## src/rtl/mc_pkg.sv

```systemverilog
// Shared types and encodings for the multicycle RISC-V control unit:
// state enum, opcodes, ALUOp and ALUControl codes.
package mc_pkg;

  typedef enum logic [3:0] {
    S_FETCH     = 4'd0,
    S_DECODE    = 4'd1,
    S_MEMADR    = 4'd2,
    S_MEMREAD   = 4'd3,
    S_MEMWB     = 4'd4,
    S_MEMWRITE  = 4'd5,
    S_EXECUTER  = 4'd6,
    S_EXECUTEI  = 4'd7,
    S_ALUWB     = 4'd8,
    S_BEQ       = 4'd9,
    S_JAL       = 4'd10,
    S_JALR      = 4'd11,
    S_JALR_LINK = 4'd12
  } state_t;

  localparam logic [6:0] OP_LOAD   = 7'b0000011;
  localparam logic [6:0] OP_STORE  = 7'b0100011;
  localparam logic [6:0] OP_RTYPE  = 7'b0110011;
  localparam logic [6:0] OP_ITYPE  = 7'b0010011;
  localparam logic [6:0] OP_BRANCH = 7'b1100011;
  localparam logic [6:0] OP_JAL    = 7'b1101111;
  localparam logic [6:0] OP_JALR   = 7'b1100111;

  typedef enum logic [1:0] {
    ALUOP_ADD   = 2'b00,
    ALUOP_SUB   = 2'b01,
    ALUOP_FUNCT = 2'b10
  } aluop_t;

  localparam logic [2:0] ALU_ADD = 3'b000;
  localparam logic [2:0] ALU_SUB = 3'b001;
  localparam logic [2:0] ALU_AND = 3'b010;
  localparam logic [2:0] ALU_OR  = 3'b011;
  localparam logic [2:0] ALU_SLT = 3'b101;

endpackage

```

## src/rtl/alu_decoder.sv

```systemverilog
// ALU control decode from ALUOp and the instruction funct fields.
// Op5 separates R-type sub from I-type addi when Funct7b5 is set.
module alu_decoder
  import mc_pkg::*;
(
  input  aluop_t     ALUOp,
  input  logic [2:0] Funct3,
  input  logic       Funct7b5,
  input  logic       Op5,
  output logic [2:0] ALUControl
);

  always_comb begin
    ALUControl = ALU_ADD;
    case (ALUOp)
      ALUOP_ADD: ALUControl = ALU_ADD;
      ALUOP_SUB: ALUControl = ALU_SUB;
      ALUOP_FUNCT: begin
        case (Funct3)
          3'b000:  ALUControl = ({Op5, Funct7b5} == 2'b11)
                              ? ALU_SUB : ALU_ADD;
          3'b010:  ALUControl = ALU_SLT;
          3'b110:  ALUControl = ALU_OR;
          3'b111:  ALUControl = ALU_AND;
          default: ALUControl = ALU_ADD;
        endcase
      end
      default: ALUControl = ALU_ADD;
    endcase
  end

endmodule

```

## src/rtl/mc_control_fsm.sv

```systemverilog
// Multicycle RISC-V main control FSM with memory-latency wait counter.
// Define JALR_EN to add the JALR / JALR_LINK states.
module mc_control_fsm
  import mc_pkg::*;
#(
  parameter int MEM_RD_LAT = 1
) (
  input  logic       Clk,
  input  logic       Reset,
  input  logic [6:0] Op,
  input  logic [2:0] Funct3,
  input  logic       Funct7b5,
  input  logic       Zero,
  output logic       PCWrite,
  output logic       AdrSrc,
  output logic       MemWrite,
  output logic       IRWrite,
  output logic       RegWrite,
  output logic [1:0] ResultSrc,
  output logic [1:0] ALUSrcA,
  output logic [1:0] ALUSrcB,
  output logic [1:0] ImmSrc,
  output logic [2:0] ALUControl,
  output logic [3:0] State
);

  localparam logic [1:0] WAIT_LAST = 2'(MEM_RD_LAT);

  state_t     state;
  state_t     state_nxt;
  logic [1:0] cnt;
  logic [1:0] cnt_nxt;
  logic       last;
  logic       pc_update;
  logic       branch;
  aluop_t     alu_op;

  assign last  = (cnt == WAIT_LAST);
  assign State = state;

  always_ff @(posedge Clk) begin
    if (Reset) begin
      state <= S_FETCH;
      cnt   <= 2'd0;
    end else begin
      state <= state_nxt;
      cnt   <= cnt_nxt;
    end
  end

  always_comb begin
    state_nxt = state;
    cnt_nxt   = 2'd0;
    case (state)
      S_FETCH: begin
        if (last) state_nxt = S_DECODE;
        else      cnt_nxt   = cnt + 2'd1;
      end
      S_DECODE: begin
        case (Op)
          OP_LOAD,
          OP_STORE:  state_nxt = S_MEMADR;
          OP_RTYPE:  state_nxt = S_EXECUTER;
          OP_ITYPE:  state_nxt = S_EXECUTEI;
          OP_BRANCH: state_nxt = S_BEQ;
          OP_JAL:    state_nxt = S_JAL;
`ifdef JALR_EN
          OP_JALR:   state_nxt = S_JALR;
`endif
          default:   state_nxt = S_FETCH;
        endcase
      end
      S_MEMADR:
        state_nxt = Op[5] ? S_MEMWRITE : S_MEMREAD;
      S_MEMREAD: begin
        if (last) state_nxt = S_MEMWB;
        else      cnt_nxt   = cnt + 2'd1;
      end
      S_MEMWB,
      S_MEMWRITE,
      S_BEQ,
      S_ALUWB:    state_nxt = S_FETCH;
      S_EXECUTER,
      S_EXECUTEI,
      S_JAL:      state_nxt = S_ALUWB;
`ifdef JALR_EN
      S_JALR:      state_nxt = S_JALR_LINK;
      S_JALR_LINK: state_nxt = S_ALUWB;
`endif
      default:    state_nxt = S_FETCH;
    endcase
  end

  always_comb begin
    AdrSrc    = 1'b0;
    MemWrite  = 1'b0;
    IRWrite   = 1'b0;
    RegWrite  = 1'b0;
    ResultSrc = 2'b00;
    ALUSrcA   = 2'b00;
    ALUSrcB   = 2'b00;
    alu_op    = ALUOP_ADD;
    pc_update = 1'b0;
    branch    = 1'b0;
    case (state)
      S_FETCH: begin
        ALUSrcB   = 2'b10;
        ResultSrc = 2'b10;
        IRWrite   = last;
        pc_update = last;
      end
      S_DECODE: begin
        ALUSrcA = 2'b01;
        ALUSrcB = 2'b01;
      end
      S_MEMADR: begin
        ALUSrcA = 2'b10;
        ALUSrcB = 2'b01;
      end
      S_MEMREAD: AdrSrc = 1'b1;
      S_MEMWB: begin
        ResultSrc = 2'b01;
        RegWrite  = 1'b1;
      end
      S_MEMWRITE: begin
        AdrSrc   = 1'b1;
        MemWrite = 1'b1;
      end
      S_EXECUTER: begin
        ALUSrcA = 2'b10;
        alu_op  = ALUOP_FUNCT;
      end
      S_EXECUTEI: begin
        ALUSrcA = 2'b10;
        ALUSrcB = 2'b01;
        alu_op  = ALUOP_FUNCT;
      end
      S_ALUWB: RegWrite = 1'b1;
      S_BEQ: begin
        ALUSrcA = 2'b10;
        alu_op  = ALUOP_SUB;
        branch  = 1'b1;
      end
      S_JAL: begin
        ALUSrcA   = 2'b01;
        ALUSrcB   = 2'b10;
        pc_update = 1'b1;
      end
`ifdef JALR_EN
      S_JALR: begin
        ALUSrcA   = 2'b10;
        ALUSrcB   = 2'b01;
        ResultSrc = 2'b10;
        pc_update = 1'b1;
      end
      S_JALR_LINK: begin
        ALUSrcA = 2'b01;
        ALUSrcB = 2'b10;
      end
`endif
      default: ;
    endcase
  end

  assign PCWrite = pc_update | (branch & Zero);

  always_comb begin
    ImmSrc = 2'b00;
    unique case (1'b1)
      (Op == OP_STORE):  ImmSrc = 2'b01;
      (Op == OP_BRANCH): ImmSrc = 2'b10;
      (Op == OP_JAL):    ImmSrc = 2'b11;
      (Op == OP_ITYPE),
      (Op == OP_LOAD),
      (Op == OP_JALR):   ImmSrc = 2'b00;
      default:           ImmSrc = 2'b00;
    endcase
  end

  alu_decoder u_alu_dec (
    .ALUOp      (alu_op),
    .Funct3     (Funct3),
    .Funct7b5   (Funct7b5),
    .Op5        (Op[5]),
    .ALUControl (ALUControl)
  );

endmodule

```

## config.mk

```make
export PLATFORM = asap7
export DESIGN_NAME = mc_control_fsm
export DESIGN_NICKNAME = d
export VERILOG_FILES = /design/src/rtl/mc_pkg.sv /design/src/rtl/alu_decoder.sv /design/src/rtl/mc_control_fsm.sv
export SDC_FILE = /design/constraint.sdc
export NUM_CORES = 1
export LEC_CHECK = 0
export ABC_AREA = 1
export BUFFER_PORTS_ARGS = -buffer_cell BUFx2_ASAP7_75t_R
export CAP_MARGIN = 5
export CORE_MARGIN = 2.5
export CORE_UTILIZATION = 53
export CORNER = TC
export CTS_BUF_LIST = BUFx4_ASAP7_75t_R
export DETAILED_ROUTE_END_ITERATION = 8
export GPL_TIMING_DRIVEN = 0
export PLACE_DENSITY = 0.88
export SKIP_LAST_GASP = 1
export SLEW_MARGIN = 20
export SYNTH_ARGS = -nofsm -noshare
export SYNTH_HDL_FRONTEND = slang
export SYNTH_SLANG_ARGS = --single-unit
```

## constraint.sdc

```tcl
# times in ps, capacitances in fF
create_clock -name Clk -period 437 [get_ports Clk]
set_clock_uncertainty 5 [all_clocks]
set_input_delay 65.55 -clock Clk [delete_from_list [all_inputs] [get_ports Clk]]
set_output_delay 65.55 -clock Clk [all_outputs]
set_load 2 [all_outputs]
```

==> impl_metrics.xml, run 1 <==
<?xml version="1.0" encoding="UTF-8"?>
<metrics>
  <group name="run_status">
    <metric name="outcome" unit="">finished, final reports clean</metric>
  </group>
  <group name="clock_network">
    <metric name="cts.sink_count" unit="">6</metric>
    <metric name="tritoncts_clock_tree" unit="">done</metric>
    <metric name="cts_repair_resize_count" unit="">0</metric>
    <metric name="clockRootBuffer" unit="">BUFx4_ASAP7_75t_R</metric>
    <metric name="cts_hold_repair.buffers" unit="">0</metric>
    <metric name="tritoncts.num_buffers" unit="">3</metric>
    <metric name="worst_setup_hold_path_clk_slew" unit="ps">11</metric>
    <metric name="cts_htree_levels" unit="">1</metric>
    <metric name="number_of_buffers_on_the_longest_clock_path" unit="">2</metric>
    <metric name="cts_setup_buffers" unit="">0</metric>
    <metric name="clock_latency" unit="ps">45</metric>
  </group>
  <group name="layout">
    <metric name="layout_common_cells" unit="">BUFx2_ASAP7_75t_R, INVx1_ASAP7_75t_R, NAND2x1_ASAP7_75t_R, NOR2x1_ASAP7_75t_R, AND2x2_ASAP7_75t_R</metric>
    <metric name="fill_cells" unit="">113</metric>
    <metric name="finish.cell_count_without_fillers" unit="">154</metric>
    <metric name="drive_gt1_frac" unit="">0.468</metric>
    <metric name="seq_area" unit="um2">1.75</metric>
    <metric name="finish.net_count" unit="">140</metric>
    <metric name="layout_commonest_cell" unit="">BUFx2_ASAP7_75t_R</metric>
    <metric name="multi_input_area" unit="um2">6.78</metric>
    <metric name="number_of_antenna_diodes" unit="">0</metric>
    <metric name="design_area" unit="um2">13.3</metric>
    <metric name="synthToLayoutAreaGrowth" unit="%">36.9</metric>
  </group>
  <group name="pwr">
    <metric name="seqPwrFrac" unit="">0.307</metric>
    <metric name="power.switching" unit="W">0.0000191</metric>
    <metric name="p_leak" unit="nW">13.4</metric>
    <metric name="cell_internal_pwr" unit="W">0.0000405</metric>
    <metric name="p_sw_frac" unit="">0.320</metric>
    <metric name="vdd.ir_drop.worst" unit="mV">1.42</metric>
    <metric name="total_power_density_per_cell_area" unit="nW/um2">4480</metric>
    <metric name="share_comb_of_total_power" unit="">0.394</metric>
    <metric name="share_clk_of_total_power" unit="">0.299</metric>
  </group>
  <group name="sta">
    <metric name="unrepaired_setup_endpoints_after_global_routing" unit="">false</metric>
    <metric name="whs" unit="ps">32.8</metric>
    <metric name="final_max_slew_viol_count" unit="">0</metric>
    <metric name="setup_viol_count_final" unit="">0</metric>
    <metric name="tightest_slew" unit="ps">54.9</metric>
    <metric name="final.setup.tns" unit="ps">0</metric>
    <metric name="slew_headroom" unit="">0.828</metric>
    <metric name="max_clock_freq" unit="GHz">3.18</metric>
    <metric name="postLayoutSetupSlackWorst" unit="ps">122</metric>
    <metric name="finalCriticalPeriod" unit="ps">315</metric>
    <metric name="final_min_period_over_clock_period" unit="">0.721</metric>
    <metric name="finalHoldViolations" unit="">0</metric>
  </group>
  <group name="global_route">
    <metric name="grt-ovfl-total" unit="">0</metric>
    <metric name="number_of_global_route_vias_before_repair" unit="">858</metric>
    <metric name="largest_net_degree_at_the_start_of_global_routing" unit="">9</metric>
    <metric name="m3_capacity_usage_during_global_routing" unit="">0.0700</metric>
    <metric name="track_usage" unit="">0.0361</metric>
    <metric name="grt_use_m2" unit="">0.0550</metric>
    <metric name="grt.busiest_layer" unit="">M3</metric>
    <metric name="global_route.usage.m4" unit="">0.0294</metric>
    <metric name="wire_length_of_the_first_global_routing_pass" unit="um">400</metric>
  </group>
  <group name="placement">
    <metric name="placedCellCount" unit="">151</metric>
    <metric name="globalplace.congestion" unit="">0.465</metric>
    <metric name="dpl.hpwl" unit="um">229</metric>
    <metric name="placement.io_buffers" unit="">33</metric>
    <metric name="detailed_place.area" unit="um2">13.0</metric>
    <metric name="pre_cts_ws" unit="ps">158</metric>
  </group>
  <group name="worst_setup_path">
    <metric name="crit_path_max_fanout" unit="">8</metric>
    <metric name="critical_path.n_buffers_inverters" unit="">2</metric>
    <metric name="crit_path_max_incr_delay" unit="ps">69</metric>
    <metric name="worstPathArrival" unit="ps">244</metric>
    <metric name="cp.required" unit="ps">366</metric>
    <metric name="cpMaxStageDelayCell" unit="">DFFHQNx1_ASAP7_75t_R</metric>
    <metric name="crit_path_start_kind" unit="">flip-flop</metric>
    <metric name="cp_cell_sequence" unit="">NAND2x2, INVx3, AND2x2, AO221x1, BUFx2</metric>
    <metric name="crit_path_end_kind" unit="">primary output</metric>
    <metric name="cp_top_family" unit="">flip-flops</metric>
    <metric name="setup.worst_path.class" unit="">reg -&gt; out</metric>
  </group>
  <group name="floorplan">
    <metric name="boundaryPins" unit="">34</metric>
    <metric name="rows" unit="">15</metric>
    <metric name="die_height" unit="um">9.28</metric>
    <metric name="starting_density_of_the_core" unit="">0.569</metric>
    <metric name="die_x" unit="um">9.28</metric>
    <metric name="coreArea" unit="um2">17.1</metric>
    <metric name="dieArea" unit="um2">86.1</metric>
  </group>
  <group name="detailed_routing">
    <metric name="drtPass1Iterations" unit="">2</metric>
    <metric name="drtAntennaViolNets" unit="">0</metric>
    <metric name="drc" unit="">0</metric>
    <metric name="num_vias" unit="">849</metric>
    <metric name="wire_per_inst" unit="um">1.61</metric>
    <metric name="dr.first_iter.drc_count" unit="">16</metric>
    <metric name="avgViaCountPerCell" unit="">5.51</metric>
    <metric name="wirelength" unit="um">248</metric>
  </group>
  <group name="synthesis">
    <metric name="postSynthNetCount" unit="">102</metric>
    <metric name="synth.cell_area" unit="um2">9.71</metric>
    <metric name="cell_variety_after_synth" unit="">25</metric>
    <metric name="synth-seq-cells" unit="">6</metric>
    <metric name="ys_seq_area_frac" unit="">0.180</metric>
    <metric name="post_synth.cell_area_avg" unit="um2">0.110</metric>
    <metric name="yosys_warning_total" unit="">1</metric>
    <metric name="synth_cells" unit="">88</metric>
  </group>
  <group name="hold_path">
    <metric name="hp-class" unit="">in -&gt; reg</metric>
  </group>
  <group name="flow_run">
    <metric name="max_cap_viol_count" unit="">0</metric>
  </group>
</metrics>
==> power by group through the flow <==
stage | clock network [W] | registers, W | logic (W)
after floorplan | 0 | 0.0000187 | 0.0000163
after global placement | 0 | 0.0000187 | 0.0000235
after detailed placement | 0 | 0.0000187 | 0.0000238
after CTS | 0.0000179 | 0.0000183 | 0.0000239
after global routing | 0.0000186 | 0.0000184 | 0.0000248
final | 0.0000178 | 0.0000183 | 0.0000235
==> cells by family (layout without fill, tap and decap cells) <==
logic type,after synthesis,in the layout,share of synthesized area
AND/OR/NAND/NOR,46,46,0.494
buffers and inverters,19,55,0.122
flip-flops,6,6,0.180
AO/OA/AOI/OAI,17,17,0.204
==> cells in the mapped netlist <==
cell type	number	area [um2]
AND2x4_ASAP7_75t_R	2	0.292
OA21x2_ASAP7_75t_R	2	0.204
AOI211x1_ASAP7_75t_R	1	0.175
NOR2x2_ASAP7_75t_R	1	0.146
DFFHQNx1_ASAP7_75t_R	6	1.75
OR3x1_ASAP7_75t_R	1	0.0875
INVx3_ASAP7_75t_R	2	0.146
OAI21x1_ASAP7_75t_R	3	0.350
AO21x1_ASAP7_75t_R	4	0.350
NAND2x1_ASAP7_75t_R	10	0.875
NAND3x1_ASAP7_75t_R	1	0.160
AND3x4_ASAP7_75t_R	2	0.408
INVx2_ASAP7_75t_R	1	0.0583
AND2x2_ASAP7_75t_R	7	0.612
AO221x1_ASAP7_75t_R	3	0.437
NAND2x2_ASAP7_75t_R	2	0.292
OR4x1_ASAP7_75t_R	1	0.102
AOI21x1_ASAP7_75t_R	4	0.467
INVx1_ASAP7_75t_R	13	0.569
BUFx6f_ASAP7_75t_R	2	0.292
AND3x1_ASAP7_75t_R	6	0.525
NOR3x1_ASAP7_75t_R	2	0.321
NOR2x1_ASAP7_75t_R	10	0.875
AND4x1_ASAP7_75t_R	1	0.102
INVx6_ASAP7_75t_R	1	0.117
==> worst reg2reg max path, stage by stage (launching register included) <==
cell	delay [ps]
DFFHQNx1_ASAP7_75t_R	70
NAND2x2_ASAP7_75t_R	26
INVx3_ASAP7_75t_R	21
OA21x2_ASAP7_75t_R	30
AND3x4_ASAP7_75t_R	28
AND2x4_ASAP7_75t_R	18
==> per-layer routing <==
| layer | wire [um] | share of wire |
|---|---|---|
| M7 | 0 | 0 |
| M4 | 37 | 0.15 |
| M5 | 25 | 0.10 |
| M6 | 0 | 0 |
| M3 | 111 | 0.45 |
| M2 | 73 | 0.29 |
==> sequential cells by signal (all words and copies together) (netlist names) <==
signal  count
State       4
cnt         2
==> through the flow <==
step / utilization / total power, W
after detailed placement: 0.762 / 0.0000425
after global routing: 0.779 / 0.0000618
after floorplan: - / 0.0000350
after global placement: 0.762 / 0.0000422
after CTS: 0.779 / 0.0000601
final: 0.779 / 0.0000596
==> path summary, 6_finish.rpt <==
kind | depth (start not counted) | to | startpoint | slack (ps)
worst max-delay path | 5 | PCWrite | State[3]$_SDFFE_PP0P_ | 122
worst min-delay path | 2 | State[1]$_SDFFE_PP0P_ | Reset | 33
worst max register to register | 5 | cnt[1]$_SDFF_PP0_ | State[3]$_SDFFE_PP0P_ | 230
worst min register to register | 2 | cnt[1]$_SDFF_PP0_ | cnt[1]$_SDFF_PP0_ | 68
==> cell type report <==
cell class                 count  area share
multi-input combinational     63       0.510
timing repair buffer          33       0.181
sequential                     6       0.132
inverter                      17      0.0669
tap                           30      0.0658
clock buffer                   3      0.0230
buffer                         2      0.0219
Note: power is estimated with default switching activity, not from simulation.
==> run 2, diff against run 1 <==
--- a/config.mk
+++ b/config.mk
@@ -5,16 +5,16 @@
 export SDC_FILE = /design/constraint.sdc
 export NUM_CORES = 1
 export LEC_CHECK = 0
-export ABC_AREA = 1
+export ABC_AREA = 0
 export BUFFER_PORTS_ARGS = -buffer_cell BUFx2_ASAP7_75t_R
 export CAP_MARGIN = 5
 export CORE_MARGIN = 2.5
-export CORE_UTILIZATION = 53
+export CORE_UTILIZATION = 49
 export CORNER = TC
 export CTS_BUF_LIST = BUFx4_ASAP7_75t_R
 export DETAILED_ROUTE_END_ITERATION = 8
 export GPL_TIMING_DRIVEN = 0
-export PLACE_DENSITY = 0.88
+export PLACE_DENSITY = 0.82
 export SKIP_LAST_GASP = 1
 export SLEW_MARGIN = 20
 export SYNTH_ARGS = -nofsm -noshare
==> constraint.sdc (replaced) <==
# times in ps, capacitances in fF
create_clock -name Clk -period 300 [get_ports Clk]
set_clock_uncertainty 5 [all_clocks]
set_input_delay 45 -clock Clk [delete_from_list [all_inputs] [get_ports Clk]]
set_output_delay 45 -clock Clk [all_outputs]
set_load 2 [all_outputs]
==> impl_metrics.xml, run 2 <==
<?xml version="1.0" encoding="UTF-8"?>
<metrics>
  <group name="synthesis">
    <metric name="postSynthNetCount" unit="">100</metric>
    <metric name="synth.top_cells.by_count" unit="">AND3x1_ASAP7_75t_R, INVx1_ASAP7_75t_R, AND2x2_ASAP7_75t_R</metric>
    <metric name="synth.most_common_cell" unit="">AND3x1_ASAP7_75t_R</metric>
    <metric name="synth.cell_area" unit="um2">9.43</metric>
    <metric name="yosysTopAreaCell" unit="">DFFHQNx1_ASAP7_75t_R</metric>
    <metric name="ranking_of_synthesized_cells_by_area" unit="">DFFHQNx1_ASAP7_75t_R, AND3x1_ASAP7_75t_R, AND2x2_ASAP7_75t_R, NAND2x1_ASAP7_75t_R, AO21x1_ASAP7_75t_R</metric>
    <metric name="yosys_warning_total" unit="">1</metric>
    <metric name="synth_ff_type" unit="">DFFHQNx1_ASAP7_75t_R</metric>
    <metric name="async_set_reset_flop_share_out_of_synthesis" unit="">0</metric>
    <metric name="ys_seq_area_frac" unit="">0.185</metric>
    <metric name="post_synth.cell_area_avg" unit="um2">0.110</metric>
    <metric name="yosysTopAreaCellShare" unit="">0.185</metric>
    <metric name="cell_variety_after_synth" unit="">30</metric>
    <metric name="synth_cells" unit="">86</metric>
    <metric name="synth-seq-cells" unit="">6</metric>
  </group>
  <group name="clock_network">
    <metric name="clock_latency" unit="ps">46</metric>
    <metric name="tritoncts.num_buffers" unit="">3</metric>
    <metric name="clockRootBuffer" unit="">BUFx4_ASAP7_75t_R</metric>
    <metric name="tritoncts_clock_tree" unit="">done</metric>
    <metric name="number_of_buffers_on_the_longest_clock_path" unit="">2</metric>
    <metric name="worst_setup_hold_path_clk_slew" unit="ps">12</metric>
    <metric name="cts.sink_count" unit="">6</metric>
    <metric name="cts_htree_levels" unit="">1</metric>
    <metric name="cts_hold_repair.buffers" unit="">0</metric>
  </group>
  <group name="sta">
    <metric name="setup_viol_count_final" unit="">0</metric>
    <metric name="tightest_slew" unit="ps">41.1</metric>
    <metric name="unrepaired_setup_endpoints_after_global_routing" unit="">false</metric>
    <metric name="postLayoutSetupSlackWorst" unit="ps">4.71</metric>
    <metric name="finalCriticalPeriod" unit="ps">295</metric>
    <metric name="final.setup.tns" unit="ps">0</metric>
    <metric name="finalHoldViolations" unit="">0</metric>
    <metric name="final_max_slew_viol_count" unit="">0</metric>
    <metric name="slew_headroom" unit="">0.871</metric>
    <metric name="whs" unit="ps">12.4</metric>
    <metric name="max_clock_freq" unit="GHz">3.39</metric>
    <metric name="final_min_period_over_clock_period" unit="">0.984</metric>
  </group>
  <group name="hold_path">
    <metric name="min_from" unit="">Reset</metric>
    <metric name="hp-class" unit="">in -&gt; reg</metric>
    <metric name="min_delay_path_depth" unit="">2</metric>
    <metric name="hold_end" unit="">State[3]$_SDFFE_PP0P_</metric>
  </group>
  <group name="detailed_routing">
    <metric name="drtAntennaViolNets" unit="">0</metric>
    <metric name="wire_per_inst" unit="um">1.78</metric>
    <metric name="drc" unit="">0</metric>
    <metric name="avgViaCountPerCell" unit="">5.94</metric>
    <metric name="dr.first_iter.drc_count" unit="">1</metric>
    <metric name="num_vias" unit="">927</metric>
    <metric name="drtPass1Iterations" unit="">2</metric>
    <metric name="wirelength" unit="um">278</metric>
  </group>
  <group name="layout">
    <metric name="finish.cell_count_without_fillers" unit="">156</metric>
    <metric name="fill_cells" unit="">113</metric>
    <metric name="number_of_antenna_diodes" unit="">0</metric>
    <metric name="synthToLayoutAreaGrowth" unit="%">42.2</metric>
    <metric name="layout_commonest_cell" unit="">BUFx2_ASAP7_75t_R</metric>
    <metric name="layout_common_cells" unit="">BUFx2_ASAP7_75t_R, AND3x1_ASAP7_75t_R, INVx1_ASAP7_75t_R</metric>
    <metric name="finish.net_count" unit="">142</metric>
    <metric name="largest_register_ff_count" unit="">4</metric>
    <metric name="drive_gt1_frac" unit="">0.563</metric>
    <metric name="seq_area" unit="um2">1.75</metric>
    <metric name="multi_input_area" unit="um2">6.40</metric>
  </group>
  <group name="worst_setup_path">
    <metric name="timing.reg2reg.worst_path_depth" unit="">5</metric>
    <metric name="worstReg2RegEnd" unit="">State[2]$_SDFFE_PP0P_</metric>
    <metric name="crit-reg2reg-launch" unit="">State[0]$_SDFFE_PP0P_</metric>
    <metric name="worstPathArrival" unit="ps">245</metric>
    <metric name="crit_path_max_fanout" unit="">6</metric>
    <metric name="crit_path_start_kind" unit="">flip-flop</metric>
    <metric name="setup.worst_path.class" unit="">reg -&gt; out</metric>
    <metric name="cp.required" unit="ps">250</metric>
    <metric name="crit_path_end_kind" unit="">primary output</metric>
    <metric name="reg2reg_slack" unit="ps">68</metric>
  </group>
  <group name="global_route">
    <metric name="largest_net_degree_at_the_start_of_global_routing" unit="">11</metric>
    <metric name="wire_length_of_the_first_global_routing_pass" unit="um">436</metric>
    <metric name="grt-ovfl-total" unit="">0</metric>
    <metric name="number_of_global_route_vias_before_repair" unit="">917</metric>
    <metric name="track_usage" unit="">0.0384</metric>
  </group>
  <group name="floorplan">
    <metric name="coreArea" unit="um2">17.5</metric>
    <metric name="boundaryPins" unit="">34</metric>
    <metric name="die_x" unit="um">9.39</metric>
    <metric name="dieArea" unit="um2">88.1</metric>
    <metric name="starting_density_of_the_core" unit="">0.539</metric>
    <metric name="rows" unit="">15</metric>
    <metric name="die_height" unit="um">9.39</metric>
  </group>
  <group name="pwr">
    <metric name="total_power_density_per_cell_area" unit="nW/um2">6770</metric>
    <metric name="vdd.ir_drop.worst" unit="mV">2.26</metric>
    <metric name="finalPower" unit="W">0.0000908</metric>
    <metric name="p_leak" unit="nW">14.2</metric>
  </group>
  <group name="placement">
    <metric name="placement.io_buffers" unit="">33</metric>
    <metric name="dpl.hpwl" unit="um">231</metric>
    <metric name="pre_cts_ws" unit="ps">40.5</metric>
    <metric name="globalplace.congestion" unit="">0.501</metric>
    <metric name="placedCellCount" unit="">149</metric>
  </group>
  <group name="run_status">
    <metric name="outcome" unit="">finished, final reports clean</metric>
  </group>
  <group name="flow_run">
    <metric name="max_cap_viol_count" unit="">0</metric>
  </group>
</metrics>
-- run 2: cell families after synthesis --
family	share of synthesized area
compound gates	0.244
flops	0.185
xor+xnor	0.0340
buf+inv	0.148
simple gates	0.388
-- run 2: area by class of cell --
cell class                 count  area share
multi-input combinational     61       0.477
timing repair buffer          38       0.213
sequential                     6       0.130
tap                           30      0.0652
inverter                      14      0.0565
buffer                         4      0.0348
clock buffer                   3      0.0228
-- run 2: worst max path at each step --
| stage | start | end | slack, ps |
|---|---|---|---|
| after floorplan | State[3]$_SDFFE_PP0P_ | PCWrite | 64 |
| after global placement | State[3]$_SDFFE_PP0P_ | PCWrite | 41 |
| after detailed placement | State[3]$_SDFFE_PP0P_ | PCWrite | 40 |
| after CTS | State[3]$_SDFFE_PP0P_ | ALUSrcA[0] | -0.5 |
| after global routing | State[0]$_SDFFE_PP0P_ | PCWrite | 0.7 |
| final | State[0]$_SDFFE_PP0P_ | PCWrite | 5 |
-- run 2: routing by layer --
layer | vias to the layer above | track usage | routed length, um
M7 | - | 0 | 0
M6 | 0 | 0 | 0
M4 | 23 | 0.0271 | 38
M3 | 57 | 0.0772 | 124
M1 | 387 | - | -
M5 | 0 | 0.0228 | 28
M2 | 460 | 0.0616 | 86
-- run 2: power by group --
| group | switching [W] | internal, W |
|---|---|---|
| Sequential | 0.000000865 | 0.0000255 |
| Clock | 0.00000949 | 0.0000178 |
| Combinational | 0.0000180 | 0.0000191 |
| Total | 0.0000283 | 0.0000624 |
-- run 2: what timing repair did --
item                                    4_1_cts  5_1_grt
pin swaps                                     0        1
gates resized for setup                       2        4
setup buffers                                 4        1
endpoints found under the setup margin        2        4
-- run 2: critical path, cell delays in order, from the launching register on --
cell and delay, ps:
DFFHQNx1_ASAP7_75t_R 51, BUFx6f_ASAP7_75t_R 23, AND2x2_ASAP7_75t_R 23, AND3x1_ASAP7_75t_R 20
BUFx6f_ASAP7_75t_R 20, AO33x2_ASAP7_75t_R 41, BUFx3_ASAP7_75t_R 21
-- run 2: stage by stage --
step           area [um2]   util
3_3_place_gp         12.7  0.727
5_1_grt              13.4  0.767
4_1_cts              13.4  0.763
6_report             13.4  0.767
3_5_place_dp         12.7  0.727
2_1_floorplan        9.43      -
==> run 3, diff against run 2 <==
--- a/config.mk
+++ b/config.mk
@@ -5,7 +5,7 @@
 export SDC_FILE = /design/constraint.sdc
 export NUM_CORES = 1
 export LEC_CHECK = 0
-export ABC_AREA = 0
+export ABC_AREA = 1
 export BUFFER_PORTS_ARGS = -buffer_cell BUFx2_ASAP7_75t_R
 export CAP_MARGIN = 5
 export CORE_MARGIN = 2.5
==> impl_metrics.xml, run 3 (synthesis gave the netlist of run 1 again) <==
<?xml version="1.0" encoding="UTF-8"?>
<metrics>
  <group name="sta">
    <metric name="slew_headroom" unit="">0.828</metric>
    <metric name="finalHoldViolations" unit="">0</metric>
    <metric name="max_clock_freq" unit="GHz">3.43</metric>
    <metric name="final.setup.tns" unit="ps">0</metric>
    <metric name="finalCriticalPeriod" unit="ps">292</metric>
    <metric name="tightest_slew" unit="ps">54.9</metric>
    <metric name="unrepaired_setup_endpoints_after_global_routing" unit="">false</metric>
    <metric name="whs" unit="ps">11.9</metric>
    <metric name="final_min_period_over_clock_period" unit="">0.973</metric>
    <metric name="postLayoutSetupSlackWorst" unit="ps">8.23</metric>
    <metric name="final_max_slew_viol_count" unit="">0</metric>
    <metric name="setup_viol_count_final" unit="">0</metric>
  </group>
  <group name="floorplan">
    <metric name="die_x" unit="um">9.45</metric>
    <metric name="dieArea" unit="um2">89.3</metric>
    <metric name="boundaryPins" unit="">34</metric>
    <metric name="starting_density_of_the_core" unit="">0.548</metric>
    <metric name="coreArea" unit="um2">17.7</metric>
    <metric name="rows" unit="">15</metric>
    <metric name="die_height" unit="um">9.45</metric>
  </group>
  <group name="pwr">
    <metric name="p_leak" unit="nW">14.0</metric>
    <metric name="vdd.ir_drop.worst" unit="mV">2.12</metric>
    <metric name="total_power_density_per_cell_area" unit="nW/um2">6410</metric>
    <metric name="finalPower" unit="W">0.0000869</metric>
  </group>
  <group name="layout">
    <metric name="layout_commonest_cell" unit="">BUFx2_ASAP7_75t_R</metric>
    <metric name="largest_register_ff_count" unit="">4</metric>
    <metric name="seq_area" unit="um2">1.75</metric>
    <metric name="finish.net_count" unit="">143</metric>
    <metric name="fill_cells" unit="">115</metric>
    <metric name="utilization" unit="">0.765</metric>
    <metric name="layout_common_cells" unit="">BUFx2_ASAP7_75t_R, INVx1_ASAP7_75t_R, NAND2x1_ASAP7_75t_R, NOR2x1_ASAP7_75t_R, AND2x2_ASAP7_75t_R</metric>
    <metric name="multi_input_area" unit="um2">6.78</metric>
    <metric name="synthToLayoutAreaGrowth" unit="%">39.6</metric>
    <metric name="drive_gt1_frac" unit="">0.480</metric>
    <metric name="number_of_antenna_diodes" unit="">0</metric>
  </group>
  <group name="worst_setup_path">
    <metric name="worstPathArrival" unit="ps">242</metric>
    <metric name="cp_cell_sequence" unit="">NAND2x2, INVx3, AND2x2, AO221x1, BUFx2</metric>
    <metric name="worst_setup_sp" unit="">State[3]$_SDFFE_PP0P_</metric>
    <metric name="setup.worst_path.class" unit="">reg -&gt; out</metric>
    <metric name="cpMaxStageDelayCell" unit="">DFFHQNx1_ASAP7_75t_R</metric>
    <metric name="worst-path-stages" unit="">5</metric>
    <metric name="end_point_of_the_critical_path" unit="">PCWrite</metric>
    <metric name="reg2reg_slack" unit="ps">97</metric>
    <metric name="crit_path_max_fanout" unit="">6</metric>
    <metric name="worstReg2RegEnd" unit="">State[0]$_SDFFE_PP0P_</metric>
    <metric name="crit_path_max_incr_delay" unit="ps">69</metric>
    <metric name="timing.reg2reg.worst_path_depth" unit="">7</metric>
    <metric name="crit_path_end_kind" unit="">primary output</metric>
    <metric name="critical_path.n_buffers_inverters" unit="">2</metric>
    <metric name="cp_top_family" unit="">flip-flops</metric>
    <metric name="crit-reg2reg-launch" unit="">State[3]$_SDFFE_PP0P_</metric>
    <metric name="crit_path_start_kind" unit="">flip-flop</metric>
    <metric name="cp.required" unit="ps">250</metric>
  </group>
  <group name="clock_network">
    <metric name="cts.sink_count" unit="">6</metric>
    <metric name="tritoncts_clock_tree" unit="">done</metric>
    <metric name="worst_setup_hold_path_clk_slew" unit="ps">11</metric>
    <metric name="cts_setup_buffers" unit="">0</metric>
    <metric name="clock_latency" unit="ps">45</metric>
    <metric name="clockRootBuffer" unit="">BUFx4_ASAP7_75t_R</metric>
    <metric name="cts_hold_repair.buffers" unit="">0</metric>
    <metric name="cts_htree_levels" unit="">1</metric>
    <metric name="cts_repair_resize_count" unit="">0</metric>
    <metric name="tritoncts.num_buffers" unit="">3</metric>
    <metric name="number_of_buffers_on_the_longest_clock_path" unit="">2</metric>
  </group>
  <group name="global_route">
    <metric name="number_of_global_route_vias_before_repair" unit="">871</metric>
    <metric name="grt-ovfl-total" unit="">0</metric>
    <metric name="track_usage" unit="">0.0348</metric>
    <metric name="wire_length_of_the_first_global_routing_pass" unit="um">400</metric>
    <metric name="largest_net_degree_at_the_start_of_global_routing" unit="">9</metric>
  </group>
  <group name="detailed_routing">
    <metric name="drtAntennaViolNets" unit="">0</metric>
    <metric name="avgViaCountPerCell" unit="">5.38</metric>
    <metric name="routed-wl-m3" unit="um">109</metric>
    <metric name="drtPass1Iterations" unit="">2</metric>
    <metric name="m4_length" unit="um">32</metric>
    <metric name="wirelength" unit="um">252</metric>
    <metric name="drc" unit="">0</metric>
    <metric name="dr.first_iter.drc_count" unit="">21</metric>
    <metric name="wire_per_inst" unit="um">1.61</metric>
    <metric name="num_vias" unit="">844</metric>
    <metric name="wirelength_m2" unit="um">85</metric>
  </group>
  <group name="placement">
    <metric name="dpl.hpwl" unit="um">225</metric>
    <metric name="globalplace.congestion" unit="">0.471</metric>
    <metric name="pre_cts_ws" unit="ps">54.7</metric>
    <metric name="placement.io_buffers" unit="">33</metric>
  </group>
  <group name="flow_run">
    <metric name="max_cap_viol_count" unit="">0</metric>
  </group>
  <group name="run_status">
    <metric name="outcome" unit="">finished, final reports clean</metric>
  </group>
  <group name="hold_path">
    <metric name="hp-class" unit="">in -&gt; reg</metric>
    <metric name="min_delay_path_depth" unit="">2</metric>
  </group>
</metrics>
-- run 3: cell types whose count changed in the layout (fill, tap and decap cells not counted), moves of 4 or more --
| cell | delta |
|---|---|
| NOR2x1_ASAP7_75t_R | +9 |
| NAND2x1_ASAP7_75t_R | +4 |
| BUFx3_ASAP7_75t_R | -5 |
| AND3x1_ASAP7_75t_R | -5 |
| AOI21x1_ASAP7_75t_R | +4 |
-- run 3: cell type report --
class / count / share of cell area
Clock buffer: 3 / 0.0226
Buffer: 2 / 0.0215
Multi-Input combinational cell: 63 / 0.500
Timing Repair Buffer: 36 / 0.197
Tap cell: 30 / 0.0645
Sequential cell: 6 / 0.129
Inverter: 17 / 0.0656
-- run 3: how the worst min path moves through the flow --
| stage | slack, ps | from | to |
|---|---|---|---|
| after global placement | 60 | Reset | State[0]$_SDFFE_PP0P_ |
| after global routing | 13 | Reset | State[0]$_SDFFE_PP0P_ |
| after detailed placement | 60 | Reset | State[0]$_SDFFE_PP0P_ |
| final | 12 | Reset | State[0]$_SDFFE_PP0P_ |
| after CTS | 11 | Reset | State[0]$_SDFFE_PP0P_ |
| after floorplan | 35 | Reset | State[0]$_SDFFE_PP0P_ |
-- run 3: per-layer routing --
metal | track usage | part of all wire
M7 | 0 | 0
M6 | 0 | 0
M4 | 0.0242 | 0.13
M3 | 0.0665 | 0.43
M5 | 0.0212 | 0.095
M2 | 0.0594 | 0.34
-- run 3: worst reg2reg max path, stage delays in order (launching register included) --
cell                  delay [ps]
DFFHQNx1_ASAP7_75t_R          69
NAND2x2_ASAP7_75t_R           34
INVx3_ASAP7_75t_R             17
BUFx3_ASAP7_75t_R             23
NAND2x1_ASAP7_75t_R           13
OAI21x1_ASAP7_75t_R           14
NAND2x1_ASAP7_75t_R           13
AOI21x1_ASAP7_75t_R           10
-- run 3: metrics by stage --
step           cells  cell area, um2
6_report         157            13.6
4_1_cts          154            13.3
3_3_place_gp     151            13.0
5_1_grt          157            13.6
2_1_floorplan     88            9.71
3_5_place_dp     151            13.0
-- run 3: power breakdown --
part | switching [W] | internal (W)
Combinational | 0.0000185 | 0.0000156
Sequential | 0.00000103 | 0.0000256
Clock | 0.00000837 | 0.0000178
Total | 0.0000279 | 0.0000591
